$ cat src/rtl/pipe_pkg.sv
// Shared pipeline-stage types: lane count, per-stage lane payloads, bundle shape.
// Latency: none, types and constants only.
// Backpressure: none, types and constants only.
package pipe_pkg;

   // Lanes per bundle follow the machine width.
   localparam int MACHINE_WIDTH = 4;
   localparam int LANES_DEFAULT = MACHINE_WIDTH;

   // Per-lane stage payloads; buffers size DATA_W from these with $bits.
   typedef struct packed {
      logic [31:0] pc;
      logic [31:0] instr;
   } fetch_data_t;

   typedef struct packed {
      logic [31:0] pc;
      logic [4:0]  rd;
      logic [4:0]  rs1;
      logic [4:0]  rs2;
      logic [16:0] ctrl;
   } decode_data_t;

   localparam int DATA_W_DEFAULT = $bits(fetch_data_t);

   // One bundle at the default shape: per-lane valids plus packed lane payloads.
   typedef struct packed {
      logic [LANES_DEFAULT-1:0]                lane_valid;
      logic [LANES_DEFAULT*DATA_W_DEFAULT-1:0] data;
   } bundle_t;

endpackage

$ cat src/rtl/pipe_stage_buf_if.sv
// Handshake bundle between two pipeline stages plus flush and occupancy.
// Latency: none, wires only.
// Backpressure: in_ready/out_ready valid-ready pairs carried here.
interface pipe_stage_buf_if
   import pipe_pkg::*;
#(
   parameter int LANES  = LANES_DEFAULT,
   parameter int DATA_W = DATA_W_DEFAULT,
   parameter int DEPTH  = 2
);
   logic                      flush;
   logic                      in_valid;
   logic [LANES-1:0]          in_lane_valid;
   logic [LANES*DATA_W-1:0]   in_data;
   logic                      in_ready;
   logic                      out_valid;
   logic [LANES-1:0]          out_lane_valid;
   logic [LANES*DATA_W-1:0]   out_data;
   logic                      out_ready;
   logic [$clog2(DEPTH):0]    count;

   // Stage-control side: drives upstream bundles, flush and downstream ready.
   modport master (
      output flush, in_valid, in_lane_valid, in_data, out_ready,
      input  in_ready, out_valid, out_lane_valid, out_data, count
   );

   // Buffer side.
   modport slave (
      input  flush, in_valid, in_lane_valid, in_data, out_ready,
      output in_ready, out_valid, out_lane_valid, out_data, count
   );
endinterface

$ cat src/rtl/pipe_ring_ptr.sv
// Circular-buffer index that advances on request and wraps modulo DEPTH.
// Latency: new value visible one cycle after adv/clr.
// Backpressure: none; caller gates adv.
module pipe_ring_ptr
   import pipe_pkg::*;
#(
   parameter int DEPTH = 2,
   localparam int PW   = $clog2(DEPTH)
) (
   input  logic          clk,
   input  logic          reset,
   input  logic          clr,
   input  logic          adv,
   output logic [PW-1:0] ptr
);

   // DEPTH is a power of two, so natural overflow of the PW-bit add is the wrap.
   always_ff @(posedge clk) begin
      if (reset || clr) begin
         ptr <= '0;
      end else if (adv) begin
         ptr <= ptr + PW'(1);
      end
   end

endmodule

$ cat src/rtl/pipe_stage_buf.sv
// DEPTH-entry bundle buffer between two stages; squashes bundles with no valid lane.
// Latency: one cycle from enqueue to out_*, no same-cycle bypass.
// Backpressure: in_ready from registered occupancy only; full buffer refuses input.
module pipe_stage_buf
   import pipe_pkg::*;
#(
   parameter int LANES  = LANES_DEFAULT,
   parameter int DATA_W = DATA_W_DEFAULT,
   parameter int DEPTH  = 2
) (
   input  logic            clk,
   input  logic            reset,
   pipe_stage_buf_if.slave stage
);

   localparam int PW = $clog2(DEPTH);
   localparam int CW = $clog2(DEPTH) + 1;

   typedef struct packed {
      logic [LANES-1:0]        lane_valid;
      logic [LANES*DATA_W-1:0] data;
   } entry_t;

   entry_t          mem [DEPTH];
   logic [PW-1:0]   rd_ptr;
   logic [PW-1:0]   wr_ptr;
   logic [CW-1:0]   cnt;
   logic            not_full;
   logic            not_empty;
   logic            enq;
   logic            deq;

   // Handshake decode; flush suppresses both sides and empty bundles are never stored.
   always_comb begin
      not_full  = (cnt != CW'(DEPTH));
      not_empty = (cnt != '0);
      enq = stage.in_valid & not_full & ~stage.flush & (|stage.in_lane_valid);
      deq = not_empty & stage.out_ready & ~stage.flush;
   end

   pipe_ring_ptr #(.DEPTH(DEPTH)) u_rd_ptr (
      .clk   (clk),
      .reset (reset),
      .clr   (stage.flush),
      .adv   (deq),
      .ptr   (rd_ptr)
   );

   pipe_ring_ptr #(.DEPTH(DEPTH)) u_wr_ptr (
      .clk   (clk),
      .reset (reset),
      .clr   (stage.flush),
      .adv   (enq),
      .ptr   (wr_ptr)
   );

   // Occupancy tracks enq/deq; flush and reset empty the buffer outright.
   always_ff @(posedge clk) begin
      if (reset || stage.flush) begin
         cnt <= '0;
      end else begin
         case ({enq, deq})
            2'b10:   cnt <= cnt + CW'(1);
            2'b01:   cnt <= cnt - CW'(1);
            default: cnt <= cnt;
         endcase
      end
   end

   // Payload storage is deliberately left uncleared; outputs are masked when empty.
   always_ff @(posedge clk) begin
      if (enq) begin
         mem[wr_ptr] <= '{lane_valid: stage.in_lane_valid, data: stage.in_data};
      end
   end

   // Head presentation, zeroed when nothing is stored.
   always_comb begin
      stage.in_ready       = not_full;
      stage.out_valid      = not_empty;
      stage.count          = cnt;
      stage.out_lane_valid = '0;
      stage.out_data       = '0;
      if (not_empty) begin
         stage.out_lane_valid = mem[rd_ptr].lane_valid;
         stage.out_data       = mem[rd_ptr].data;
      end
   end

endmodule

$ cat src/flat_wrapper.sv
// flat-port wrapper written by rule: the top's interface ports become plain ports
module pipe_stage_buf_flat import pipe_pkg::*;
#(
   parameter int LANES  = LANES_DEFAULT,
   parameter int DATA_W = DATA_W_DEFAULT,
   parameter int DEPTH  = 2
)
  (clk, reset, stage_flush, stage_in_valid, stage_in_lane_valid, stage_in_data, stage_out_ready, stage_in_ready, stage_out_valid, stage_out_lane_valid, stage_out_data, stage_count);
  pipe_stage_buf_if #(.LANES(LANES), .DATA_W(DATA_W), .DEPTH(DEPTH)) stage_i ();
  input  logic clk;
  input  logic reset;
  input wire logic [$bits(stage_i.flush)-1:0] stage_flush;
  input wire logic [$bits(stage_i.in_valid)-1:0] stage_in_valid;
  input wire logic [$bits(stage_i.in_lane_valid)-1:0] stage_in_lane_valid;
  input wire logic [$bits(stage_i.in_data)-1:0] stage_in_data;
  input wire logic [$bits(stage_i.out_ready)-1:0] stage_out_ready;
  output wire logic [$bits(stage_i.in_ready)-1:0] stage_in_ready;
  output wire logic [$bits(stage_i.out_valid)-1:0] stage_out_valid;
  output wire logic [$bits(stage_i.out_lane_valid)-1:0] stage_out_lane_valid;
  output wire logic [$bits(stage_i.out_data)-1:0] stage_out_data;
  output wire logic [$bits(stage_i.count)-1:0] stage_count;
  assign stage_i.flush = stage_flush;
  assign stage_i.in_valid = stage_in_valid;
  assign stage_i.in_lane_valid = stage_in_lane_valid;
  assign stage_i.in_data = stage_in_data;
  assign stage_i.out_ready = stage_out_ready;
  assign stage_in_ready = stage_i.in_ready;
  assign stage_out_valid = stage_i.out_valid;
  assign stage_out_lane_valid = stage_i.out_lane_valid;
  assign stage_out_data = stage_i.out_data;
  assign stage_count = stage_i.count;
  pipe_stage_buf #(.LANES(LANES), .DATA_W(DATA_W), .DEPTH(DEPTH)) u_core (.clk(clk), .reset(reset), .stage(stage_i));
endmodule
$ cat config.mk
export PLATFORM = asap7
export DESIGN_NAME = pipe_stage_buf_flat
export DESIGN_NICKNAME = d
export VERILOG_FILES = /design/src/rtl/pipe_pkg.sv /design/src/rtl/pipe_stage_buf_if.sv /design/src/rtl/pipe_ring_ptr.sv /design/src/rtl/pipe_stage_buf.sv /design/src/flat_wrapper.sv
export SDC_FILE = /design/constraint.sdc
export NUM_CORES = 1
export LEC_CHECK = 0
export ABC_AREA = 1
export ABC_CLOCK_PERIOD_IN_PS = 1155
export BUFFER_PORTS_ARGS = -buffer_cell BUFx2_ASAP7_75t_R
export CAP_MARGIN = 20
export CORE_UTILIZATION = 50
export CORNER = WC
export CTS_CLUSTER_DIAMETER = 8
export DETAILED_ROUTE_END_ITERATION = 6
export HOLD_SLACK_MARGIN = 6.0
export PLACE_DENSITY = 0.82
export SYNTH_ARGS = -nofsm -noshare
export SYNTH_HDL_FRONTEND = slang
export SYNTH_SLANG_ARGS = --single-unit
$ cat constraint.sdc
# times in ps, capacitances in fF
create_clock -name clk -period 1155 [get_ports clk]
set_clock_uncertainty 10 [all_clocks]
set_input_delay 57.75 -clock clk [delete_from_list [all_inputs] [get_ports clk]]
set_output_delay 57.75 -clock clk [all_outputs]
set_load 10 [all_outputs]
### After elaboration in Yosys (flattened, before gate mapping)

Memory sizes are Yosys's and may differ from the RTL's. A register that Yosys moved wholly into a read port is not among the register bits.
Index checks and enable logic that the tools add are counted.

| word-level totals | value |
|---|---|
| memories | 1 |
| memory bits (writable) | 520 |
| output and inout bits | 264 |
| input bits | 265 |
| flip-flop bits (word level) | 4 |

Memory list:

| name | words | bits a word | read ports | clocked after memory_dff | wr ports | RTL line | text |
|---|---|---|---|---|---|---|---|
| u_core.mem | 2 | 260 | 1 | 1 | 1 | pipe_stage_buf.sv:24 | `entry_t mem [DEPTH];` |

| cells by class | value |
|---|---|
| $add $sub $neg | 4 |
| reduce and logical (&&, ||, !) cells | 4 |
| equality and inequality tests | 3 |
| bitwise operators | 6 |
| mux-type cells | 7 |

Operators with widths:

| cell | number |
|---|---|
| 256-bit 2-to-1 mux | 1 |
| 1-bit AND | 5 |
| 1-bit 2-to-1 mux | 4 |
| 4-bit 2-to-1 mux | 1 |
| 2-bit one-hot mux with 2 select lines | 1 |
| 2-bit nonzero test | 2 |
| 4-bit OR reduction | 1 |
| 1-bit adder, second input constant | 2 |
| 2-bit by 1-bit adder with 2-bit output, second input constant | 1 |
| 2-bit by 1-bit equality test with 1-bit output, second input constant | 1 |
| 2-bit equality test, second input constant | 1 |
| 2-bit inequality test, second input constant | 1 |
| 2-bit by 1-bit subtractor with 2-bit output, second input constant | 1 |
| 1-bit logical OR | 1 |
| 1-bit inverter | 1 |

### Depth between registers and ports, before layout

Gate-level depths: netlist (run 1).

| depth | value |
|---|---|
| word-level depth | 6 |
| mapped depth | 9 |
| gate-level depth less buffers | 7 |

### By module

From an unflattened synthesis (run 1), not the netlist that was laid out.

| second synthesis, totals | value |
|---|---|
| cells, all modules | 3121 |
| area total of the unflattened synthesis | 374.239 sq um |

By module, submodules not included:

| module | instances | area each (sq um) | cells an instance | sequential area each (sq um) |
|---|---|---|---|---|
| pipe_stage_buf | 1 | 372.286 | 3103 | 152.215 |
| pipe_ring_ptr | 2 | 0.977 | 9 | 0.292 |

### Worst setup path before layout (run 1)

No wires, ideal clock.

| timing | value |
|---|---|
| path kind | flip-flop to flip-flop |
| start point | register u_core.cnt[1], in the netlist u_core.stage.count[1] |
| end point | memory u_core.mem[1][169] in the netlist's numbering |
| period minus slack after synthesis | 496.6 ps |
| arrival | 458.4 ps |
| setup time | 28.2 ps |
| data required time | 1116.8 ps |
| cell stages (with the launch flop) | 9 |
| path slack | 658.4 ps |
| path through | DFFHQNx1 INVx4 NAND2x2 NAND2x2 NOR2x2 NAND2x2 BUFx3 BUFx3 OA21x2 |

| on the way | value |
|---|---|
| word-level cells in the longest chain between the ends | 6 |

RTL lines:

| element | RTL line | text |
|---|---|---|
| start, declared | pipe_stage_buf.sv:27 | `logic [CW-1:0] cnt;` |
| start signal, assigned | pipe_stage_buf.sv:63 | `2'b10: cnt <= cnt + CW'(1);` |
| start signal, assigned | pipe_stage_buf.sv:64 | `2'b01: cnt <= cnt - CW'(1);` |
| start signal, assigned | pipe_stage_buf.sv:65 | `default: cnt <= cnt;` |
| 2-bit inequality test | pipe_stage_buf.sv:35 | `not_full = (cnt != CW'(DEPTH));` |
| net stage_in_ready | flat_wrapper.sv:17 | `output wire logic [$bits(stage_i.in_ready)-1:0] stage_in_ready;` |
| 1-bit AND (3 in series) | pipe_stage_buf.sv:37 | `enq = stage.in_valid & not_full & ~stage.flush & (\|stage.in_lane_valid);` |
| 1-bit 2-to-1 mux | pipe_stage_buf.sv:72 | `if (enq) begin` |
| 1-bit 2-to-1 mux (not written as such) | pipe_stage_buf.sv:73 | `mem[wr_ptr] <= '{lane_valid: stage.in_lane_valid, data: stage.in_data};` |
| end, declared | pipe_stage_buf.sv:24 |  |

The timed path passes the listed nets, and every way through them passes these cells.

==> results of run 1 <==
worst max-delay path by stage:
stage	from	slack, ps	depth (start not counted)	to
floorplan	u_core.stage.count[1]$_SDFFE_PP0P_	658	8	u_core.mem[1][169]$_DFFE_PP_
global placement	u_core.stage.count[1]$_SDFFE_PP0P_	525	8	u_core.mem[1][32]$_DFFE_PP_
detailed placement	u_core.stage.count[1]$_SDFFE_PP0P_	518	8	u_core.mem[1][2]$_DFFE_PP_
CTS	flop	403	4	stage_out_data[87]
global route	flop	371	4	stage_out_data[101]
finish	flop	391	4	stage_out_data[101]
kinds of logic after synthesis:
logic type / Yosys count
AOI/OAI and AO/OA: 788
xor gates and xnor gates: 2
buffers and inverters: 728
DFF: 525
and+or+nand+nor: 808
worst max-delay path, delay by kind of cell (launching register included):
family	cells	cell delay, ps
buffers and inverters	2	239
DFF	1	199
AOI/OAI and AO/OA	1	71
and+or+nand+nor	1	34
flip-flops by register name, summed over array words and instances, names as in the netlist, named ones only:
signal               flops
u_core.u_wr_ptr.ptr      1
u_core.u_rd_ptr.ptr      1
u_core.mem             520
u_core.stage.count       2
per-stage QoR:
stage	cell area, sq um	setup slack (ps)	cells	hold WS, ps	util
6_report	462.1	391.2	4298	14.32	0.6546
5_1_grt	462.1	370.7	4298	6.371	0.6546
4_1_cts	434.6	402.6	3925	-49.38	0.6158
3_5_place_dp	370.1	517.9	3205	86.93	0.5243
3_3_place_gp	370.1	525.5	3205	86.50	0.5243
2_1_floorplan	357.5	658.4	2851	64.89	-
area by class of cell:
cell class | count | area [sq um]
inverters | 267 | 11.72
flip-flops and latches | 525 | 153.1
repair buffers | 1598 | 117.4
clock buffers | 52 | 13.75
fillers | 2667 | 243.8
clock inverters | 12 | 3.003
well taps | 246 | 7.173
multi-input cells | 1598 | 155.9
layout by cell type (no fill, tap or decap):
cell type,instances
INVx1,266
CKINVDCx8,1
OA211x2,260
NOR2x1,11
CKINVDCx5p33,1
AO21x1,2
BUFx4f,3
BUFx10,5
OAI21x1,3
CKINVDCx14,1
INVx6,1
CKINVDCx12,1
BUFx6f,3
CKINVDCx9p33,1
NAND2x1,785
AOI21x1,3
CKINVDCx10,1
INVx5,2
NOR2x2,1
DFFHQNx1,524
XOR2x2,1
OA21x2,520
BUFx5,8
XNOR2x2,1
AND3x1,1
INVx4,1
INVx3,2
DFFHQNx3,1
BUFx3,9
AND2x2,2
BUFx8,5
BUFx16f,33
NOR3x1,1
CKINVDCx6p67,1
BUFx24,2
BUFx2,1582
NAND2x2,4
NAND3x1,3
where the power goes:
| part | switching (mW) | internal [mW] | leakage (nW) |
|---|---|---|---|
| clock | 0.165 | 0.202 | 325 |
| sequential | 0.0671 | 0.565 | 1720 |
| combinational | 0.176 | 0.228 | 3750 |
cells in the mapped netlist (all sizes together):
cell,count
NAND2,789
DFFHQN,525
OA21,520
BUF,461
INV,267
OA211,260
NOR2,12
AOI21,3
NAND3,3
OAI21,3
AND2,2
AO21,2
AND3,1
NOR3,1
XNOR2,1
XOR2,1
what timing repair did:
| action | in CTS | in global routing |
|---|---|---|
| setup buffers | 0 | 0 |
| hold buffers | 656 | 372 |
| endpoints found under the hold margin | 525 | 209 |
layer usage:
metal | vias to the layer above | share of wire | GRT usage
M1 | 11250 | - | -
M2 | 15220 | 0.32 | 0.2412
M3 | 2154 | 0.50 | 0.2279
M4 | 452 | 0.13 | 0.04635
M5 | 4 | 0.051 | 0.03861
M6 | 0 | 0 | 0
M7 | - | 0 | 0
==> flow_summary.ini, run 1 <==
[worst_setup_path]
cp_common_cell = BUFx2
r2r_end = u_core.mem[1][188]$_DFFE_PP_
slowest_stage = DFFHQNx3
cp-start-kind = flop
cp_max_fo = 47
endpoint_kind = primary output
r2r-start = u_core.stage.count[1]$_SDFFE_PP0P_
critPathRequiredTime_ps = 1087
ff2ff_setup_slack_ps = 457
arrival_ps = 696
ff2ff_path_depth = 9
crit_type = reg2out
critPathMaxStageDelay_ps = 199
path_cells = BUFx2 > NAND2x1 > OA211x2 > BUFx2

[routing]
wl_um = 9041
antenna_left = 0
vias_per_cell = 6.767
wl_m2_um = 2865
routed-wl-m3_um = 4545
drt_iter0_drc = 648
dr.pass1.iters = 4
wl_m4_um = 1172
wl_per_cell_um = 2.104
drc_errors = 0
vias = 29080

[floorplanning]
ios = 529
std_cell_rows = 98
start_util = 0.5065
core_area_sq_um = 705.8
die_y_um = 28.74
die_area_sq_um = 826.0
fp.dieW_um = 28.74

[place]
gp_congestion = 0.5629
dp_hpwl_um = 4884
portBuffers = 528

[synth]
synth_compound_area_frac = 0.2357
synth-xor-area-share = 0.0008971
syn-instance-count = 2851
yosys-top-cells-area = DFFHQNx1 (43%), NAND2x1 (19%), OA21x2 (15%), OA211x2 (8.5%), BUFx2 (7.4%)
yosysSeqAreaShare = 0.4282
synth_area_sq_um = 357.5
synth_comb_area_leader = compound AO/OA/AOI/OAI gates
synth_top_cell_by_area = DFFHQNx1
synth.distinct_cells = 24
yosys.area_share.simple = 0.1993
synth_top_area_share = 0.4282
ys_ff_latch = 525
synth_fp_nets = 3116
yosys.area_share.adder = 0
syn_area_per_cell_sq_um = 0.1254
synth_warnings = 1

[final_layout]
nNetsFinal = 4291
areaGrowthSynthToFinish_pct = 29.23
diodes = 0
drive_gt1_frac = 0.6054

[timing]
timing_max_transition_violations_final = 0
tightest_slew_ps = 312.9
setup_viol = 0
finalHoldViolCount = 0
fin_tns_setup_ps = 0
fmax_ghz = 1.309
period_share = 0.6613
max_slew_margin = 0.02210
grt_setup_unrepaired = false
min_period_ps = 763.8

[pwr]
power_mw = 1.409
p_per_area_nw_per_um2 = 3049
ir_drop_uv = 2116
static-leakage-power_nw = 5800

[clocking]
cts_buffers = 36
clk_pin_slew_ps = 20
root_buffer = BUFx8
clock-sinks = 525
h-tree-depth = 2
ctsResizeCount = 0
clk_latency_ps = 130
cts_max_path_buffers = 3
cts_tree = built

[hold_path]
hold_start = stage_in_data[178]
worstHoldPathCells = 4
min_to = u_core.mem[0][178]$_DFFE_PP_
min_path_type = in2reg

[global_route]
grt_pass1_vias = 24980
grt_max_degree = 99
grtUsageTotal = 0.1130
grt_pass1_wl_um = 12450
grt-ovfl-total = 0

[flow_run]
maxCapViolations = 0

[run_status]
status = finished clean
Note: power is estimated with default switching activity, not from simulation.
==> inputs of run 2 (changes only) <==
--- a/config.mk
+++ b/config.mk
@@ -6,7 +6,7 @@
 export NUM_CORES = 1
 export LEC_CHECK = 0
 export ABC_AREA = 1
-export ABC_CLOCK_PERIOD_IN_PS = 1155
+export ABC_CLOCK_PERIOD_IN_PS = 750
 export BUFFER_PORTS_ARGS = -buffer_cell BUFx2_ASAP7_75t_R
 export CAP_MARGIN = 20
 export CORE_UTILIZATION = 50
==> constraint.sdc (replaced) <==
# times in ps, capacitances in fF
create_clock -name clk -period 750 [get_ports clk]
set_clock_uncertainty 10 [all_clocks]
set_input_delay 37.5 -clock clk [delete_from_list [all_inputs] [get_ports clk]]
set_output_delay 37.5 -clock clk [all_outputs]
set_load 10 [all_outputs]
==> run 2 against run 1 <==
Against the previous run:
- clock power grew 46%
- utilization grew 0.42 points
- combinational power grew 55%
- clock-buffer cell count is the same
- register-to-register slack lost 310 ps
- wire length grew 2.5%
- critical path type unchanged
- critical endpoint is now stage_out_data[241]
- largest power group unchanged
==> flow_summary.ini, run 2 (synthesis results as in run 1) <==
[clocking]
cts_hold_buf = 657
cts_buffers = 34
clock-sinks = 525
cts_tree = built
ctsResizeCount = 0
cts_max_path_buffers = 3
h-tree-depth = 2
clk_pin_slew_ps = 24
clk_latency_ps = 131
cts_setup_buffers = 0
root_buffer = BUFx8

[pwr]
power_mw = 2.143
p_per_area_nw_per_um2 = 4608
ir_drop_uv = 3057
static-leakage-power_nw = 5845

[place]
placed_area_sq_um = 371.9
gp_congestion = 0.5515
dp_hpwl_um = 4837
portBuffers = 528

[routing]
wl_per_cell_um = 2.133
vias = 29370
dr.pass1.iters = 4
wl_um = 9266
antenna_left = 0
vias_per_cell = 6.759
drc_errors = 0
drt_iter0_drc = 645

[final_layout]
largest_reg_flops = 520
largest_register = u_core.mem
nNetsFinal = 4338
fin_area_sq_um = 465.1
diodes = 0
drive_gt1_frac = 0.6099
mostFrequentLayoutCells = BUFx2 (1623), NAND2x1 (785), DFFHQNx1 (524)
areaGrowthSynthToFinish_pct = 30.07
final_common_cell = BUFx2

[global_route]
use_m4 = 0.04347
m3_usage = 0.2368
grt_pass1_wl_um = 12610
m2_usage = 0.2453
grt-ovfl-total = 0
grtUsageTotal = 0.1143
grt_pass1_vias = 25270
grt_max_degree = 107
grt_busiest_layer = M2

[worst_setup_path]
path_cells = BUFx6f > NAND2x1 > OA211x2 > BUFx2
crit_family = flip-flops
crit_buf_inv = 2
cp-start-kind = flop
crit_type = reg2out
critPathRequiredTime_ps = 703
endpoint_kind = primary output
slowest_stage = DFFHQNx3
critPathMaxStageDelay_ps = 184
cp_max_fo = 61
arrival_ps = 635

[hold_path]
min_path_type = in2reg

[timing]
period_share = 0.9097
min_period_ps = 682.3
tightest_slew_ps = 300.7
fin_tns_setup_ps = 0
setup_viol = 0
finalHoldViolCount = 0
grt_setup_unrepaired = false
fmax_ghz = 1.466
timing_max_transition_violations_final = 0
max_slew_margin = 0.06041

[floorplanning]
std_cell_rows = 98
fp.dieW_um = 28.74
die_area_sq_um = 826.0
die_y_um = 28.74
ios = 529
core_area_sq_um = 705.8
start_util = 0.5065

[run_status]
status = finished clean

[flow_run]
maxCapViolations = 0
[run 2: cell count changes in the layout (fill, tap and decap cells not counted), moves of 2 or more]
cell and change:
BUFx2 +41, BUFx6f +9, BUFx4f +4, BUFx10 -2, BUFx24 -2, BUFx3 -2, BUFx5 +2
[run 2: layer usage]
| metal | share of wire | wire length [um] |
|---|---|---|
| M2 | 0.31 | 2870 |
| M3 | 0.51 | 4733 |
| M4 | 0.13 | 1215 |
| M5 | 0.048 | 447 |
| M6 | 0 | 0 |
| M7 | 0 | 0 |
[run 2: final timing paths]
path | startpoint | to | slack, ps | cells past startpoint
hold reg to reg | u_core.mem[1][128]$_DFFE_PP_ | u_core.mem[1][128]$_DFFE_PP_ | 87 | 2
setup / recovery | flop | stage_out_data[241] | 68 | 4
setup reg to reg | u_core.stage.count[1]$_SDFFE_PP0P_ | u_core.mem[0][51]$_DFFE_PP_ | 149 | 8
hold / removal | stage_in_data[210] | u_core.mem[0][210]$_DFFE_PP_ | 12 | 5
[run 2: layout make-up]
class	count	area [sq um]
Clock buffer	52	12.93
Clock inverter	10	2.770
Multi-Input combinational cell	1598	155.9
Sequential cell	525	153.1
Timing Repair Buffer	1647	121.5
Fill cell	2585	240.8
Inverter	267	11.72
Tap cell	246	7.173
[run 2: stage by stage]
stage                     setup slack, ps    util  hold WS, ps  instances
after floorplan                     253.4       -        44.64       2851
after global routing                55.53  0.6589        5.489       4345
final                               67.74  0.6589        12.46       4345
after global placement              190.1  0.5269        72.00       3221
after detailed placement            183.3  0.5269        72.19       3221
after CTS                           92.68  0.6170       -69.83       3940
[run 2: power by group]
group	switching, mW	internal [mW]
clock	0.249	0.288
sequential	0.104	0.870
combinational	0.274	0.353
[run 2: tightest hold or removal path, stage by stage]
cell	delay [ps]
BUFx2	23
BUFx2	27
BUFx2	27
BUFx2	28
OA21x2	35
==> inputs of run 3 (changes only) <==
--- a/config.mk
+++ b/config.mk
@@ -5,7 +5,6 @@
 export SDC_FILE = /design/constraint.sdc
 export NUM_CORES = 1
 export LEC_CHECK = 0
-export ABC_AREA = 1
 export ABC_CLOCK_PERIOD_IN_PS = 750
 export BUFFER_PORTS_ARGS = -buffer_cell BUFx2_ASAP7_75t_R
 export CAP_MARGIN = 20
@@ -15,6 +14,9 @@
 export DETAILED_ROUTE_END_ITERATION = 6
 export HOLD_SLACK_MARGIN = 6.0
 export PLACE_DENSITY = 0.82
+export SETUP_SLACK_MARGIN = 50.0
 export SYNTH_ARGS = -nofsm -noshare
 export SYNTH_HDL_FRONTEND = slang
+export SYNTH_HIERARCHICAL = 1
+export SYNTH_MINIMUM_KEEP_SIZE = 0
 export SYNTH_SLANG_ARGS = --single-unit
==> run 3 against run 2 <==
Against the previous run:
- worst hold slack improved by 2.6 ps
- utilization fell by 2.9 points
- clock power rose by 1%
- flip-flop and latch count fell by 1
- global-route usage rose by 1.7 points
- largest cell class unchanged
==> flow_summary.ini, run 3 <==
[run_status]
status = finished clean

[worst_setup_path]
cp_max_fo = 46
ff2ff_path_depth = 6
crit_start = u_core/u_rd_ptr/ptr$_SDFFE_PP0P_
cp-start-kind = flop
path_cells = INVx4 > BUFx5 > NAND2x1 > OA211x2 > BUFx2
critPathMaxStageDelay_ps = 118
r2r_end = u_core/mem[0][21]$_DFFE_PP_
r2r-start = u_core/stage.count[0]$_SDFFE_PP0P_
worst-path-stages = 5
arrival_ps = 633
slowest_stage = BUFx5
crit_buf_inv = 3
crit_family = buffers and inverters
critPathCapture = stage_out_data[128]
ff2ff_setup_slack_ps = 153
crit_type = reg2out
endpoint_kind = primary output
critPathRequiredTime_ps = 703

[routing]
dr.pass1.iters = 4
wl_per_cell_um = 2.412
vias_per_cell = 7.544
wl_um = 11130
drc_errors = 0
antenna_left = 0
vias = 34810
drt_iter0_drc = 1024

[timing]
setup_ws_ps = 69.90
timing_max_transition_violations_final = 0
finalHoldViolCount = 0
max_slew_margin = 0.07602
tightest_slew_ps = 295.7
fmax_ghz = 1.470
setup_viol = 0
period_share = 0.9068
fin_tns_setup_ps = 0
hold_ws_ps = 15.10
min_period_ps = 680.1
grt_setup_unrepaired = true

[final_layout]
nNetsFinal = 4598
mostFrequentLayoutCells = BUFx2 (1625), INVx1 (525), DFFHQNx1 (524)
drive_gt1_frac = 0.5496
largest_register = u_core/mem
diodes = 0
stdcell_count = 4614
largest_reg_flops = 520
areaGrowthSynthToFinish_pct = 24.44
post-route-util = 0.6297
fin_area_sq_um = 482.3
final_common_cell = BUFx2

[place]
dp_hpwl_um = 5854
gp_congestion = 0.5633
portBuffers = 528
place_ws_ps = 196.6
dp.cells = 3502
placed_area_sq_um = 390.3

[global_route]
grt-ovfl-total = 0
grt_max_degree = 111
grt_pass1_vias = 29410
grt_pass1_wl_um = 15480
grtUsageTotal = 0.1316

[floorplanning]
fp.dieW_um = 29.84
std_cell_rows = 102
start_util = 0.5060
core_area_sq_um = 765.9
ios = 529
die_y_um = 29.84
die_area_sq_um = 890.5

[synth]
syn-instance-count = 3213
synth_common_cells = INVx1 (528), DFFHQNx1 (524), AND4x1 (514)
synth.distinct_cells = 28
synth_warnings = 35
ys_ff_latch = 524
synth_ff_type = DFFHQNx1
async_flop_share = 0
synth.most_common_cell = INVx1
synth_top_cell_by_area = DFFHQNx1
synth_fp_nets = 3478
yosys-top-cells-area = DFFHQNx1 (39%), AND4x1 (14%), AO21x2 (11%), BUFx2 (9.6%), OA211x2 (7.9%)
syn_area_per_cell_sq_um = 0.1206
synth_area_sq_um = 387.6
yosysSeqAreaShare = 0.3943
synth_top_area_share = 0.3943

[clocking]
cts_tree = built
cts_max_path_buffers = 3
h-tree-depth = 2
clock-sinks = 524
clk_latency_ps = 132
cts_buffers = 35
ctsResizeCount = 0
clk_pin_slew_ps = 22
root_buffer = BUFx8

[pwr]
ir_drop_uv = 2383
p_seq_frac = 0.493
internal_power_mw = 1.391
clkPwrFrac = 0.283
power_mw = 1.921
p_comb_frac = 0.224
p_sw_frac = 0.2724
p_per_area_nw_per_um2 = 3982
static-leakage-power_nw = 6556
netSwitchingPower_mw = 0.5233

[flow_run]
maxCapViolations = 0

[hold_path]
min_path_type = in2reg
run 3: changes by cell type in the layout (fill, tap and decap cells not counted), sizes merged, moves of 12 or more:
cell and delta:
AO21 +518, OA21 -520, NOR2 -12, INV +269
NAND2 -527, AND4 +514
run 3: how the worst min path moves through the flow:
stage | cells after the start | from | slack, ps | to
3_3_place_gp | 2 | reset | 69 | u_core/u_rd_ptr/ptr$_SDFFE_PP0P_
2_1_floorplan | 1 | reset | 21 | u_core/stage.count[1]$_SDFFE_PP0P_
6_report | 5 | stage_in_valid | 15 | u_core/stage.count[1]$_SDFFE_PP0P_
3_5_place_dp | 2 | reset | 69 | u_core/u_rd_ptr/ptr$_SDFFE_PP0P_
4_1_cts | 3 | stage_in_data[222] | -55 | u_core/mem[1][222]$_DFFE_PP_
5_1_grt | 5 | stage_in_valid | 7 | u_core/stage.count[1]$_SDFFE_PP0P_
run 3: layout make-up:
cell class / count / area (sq um)
fillers: 2874 / 283.6
multi-input cells: 1582 / 160.5
flip-flops and latches: 524 / 152.8
repair buffers: 1659 / 122.6
inverters: 531 / 23.43
clock buffers: 49 / 13.03
well taps: 256 / 7.465
clock inverters: 13 / 2.406
run 3: layer usage:
metal	vias to the layer above	share of wire	track usage	wire length [um]
M6	0	0	0	0
M3	3561	0.51	0.2753	5628
M7	-	0	0	0
M2	17800	0.30	0.2819	3311
M4	557	0.15	0.04616	1626
M5	2	0.050	0.03796	562
M1	12890	-	-	-
run 3: worst reg2reg max path: stages (launching register included):
cell      delay, ps
DFFHQNx1        111
INVx2            32
OA211x2         129
BUFx3           145
AND4x1           95
BUFx2            32
AO21x1           22
run 3: kinds of logic (layout without fill, tap and decap cells):
group	count (synthesis)	in the layout	share of synthesized area
simple gates	795	795	0.2005
flops	524	524	0.3943
compound gates	785	785	0.2127
buf+inv	1107	2252	0.1916
xor+xnor	2	2	0.0009029
run 3: repair_timing:
| item | CTS | global route |
|---|---|---|
| hold buffers | 714 | 336 |
| endpoints found under the setup margin | 0 | 2 |
| endpoints found under the hold margin | 524 | 186 |
| setup buffers | 0 | 0 |
run 3: power by group through the flow:
| stage | Clock (mW) | Sequential, mW | Combinational [mW] |
|---|---|---|---|
| 6_report | 0.544 | 0.947 | 0.430 |
| 5_1_grt | 0.562 | 0.952 | 0.445 |
| 4_1_cts | 0.542 | 0.942 | 0.393 |
| 3_5_place_dp | 0 | 0.962 | 0.346 |
| 3_3_place_gp | 0 | 0.960 | 0.344 |
| 2_1_floorplan | 0 | 0.955 | 0.312 |
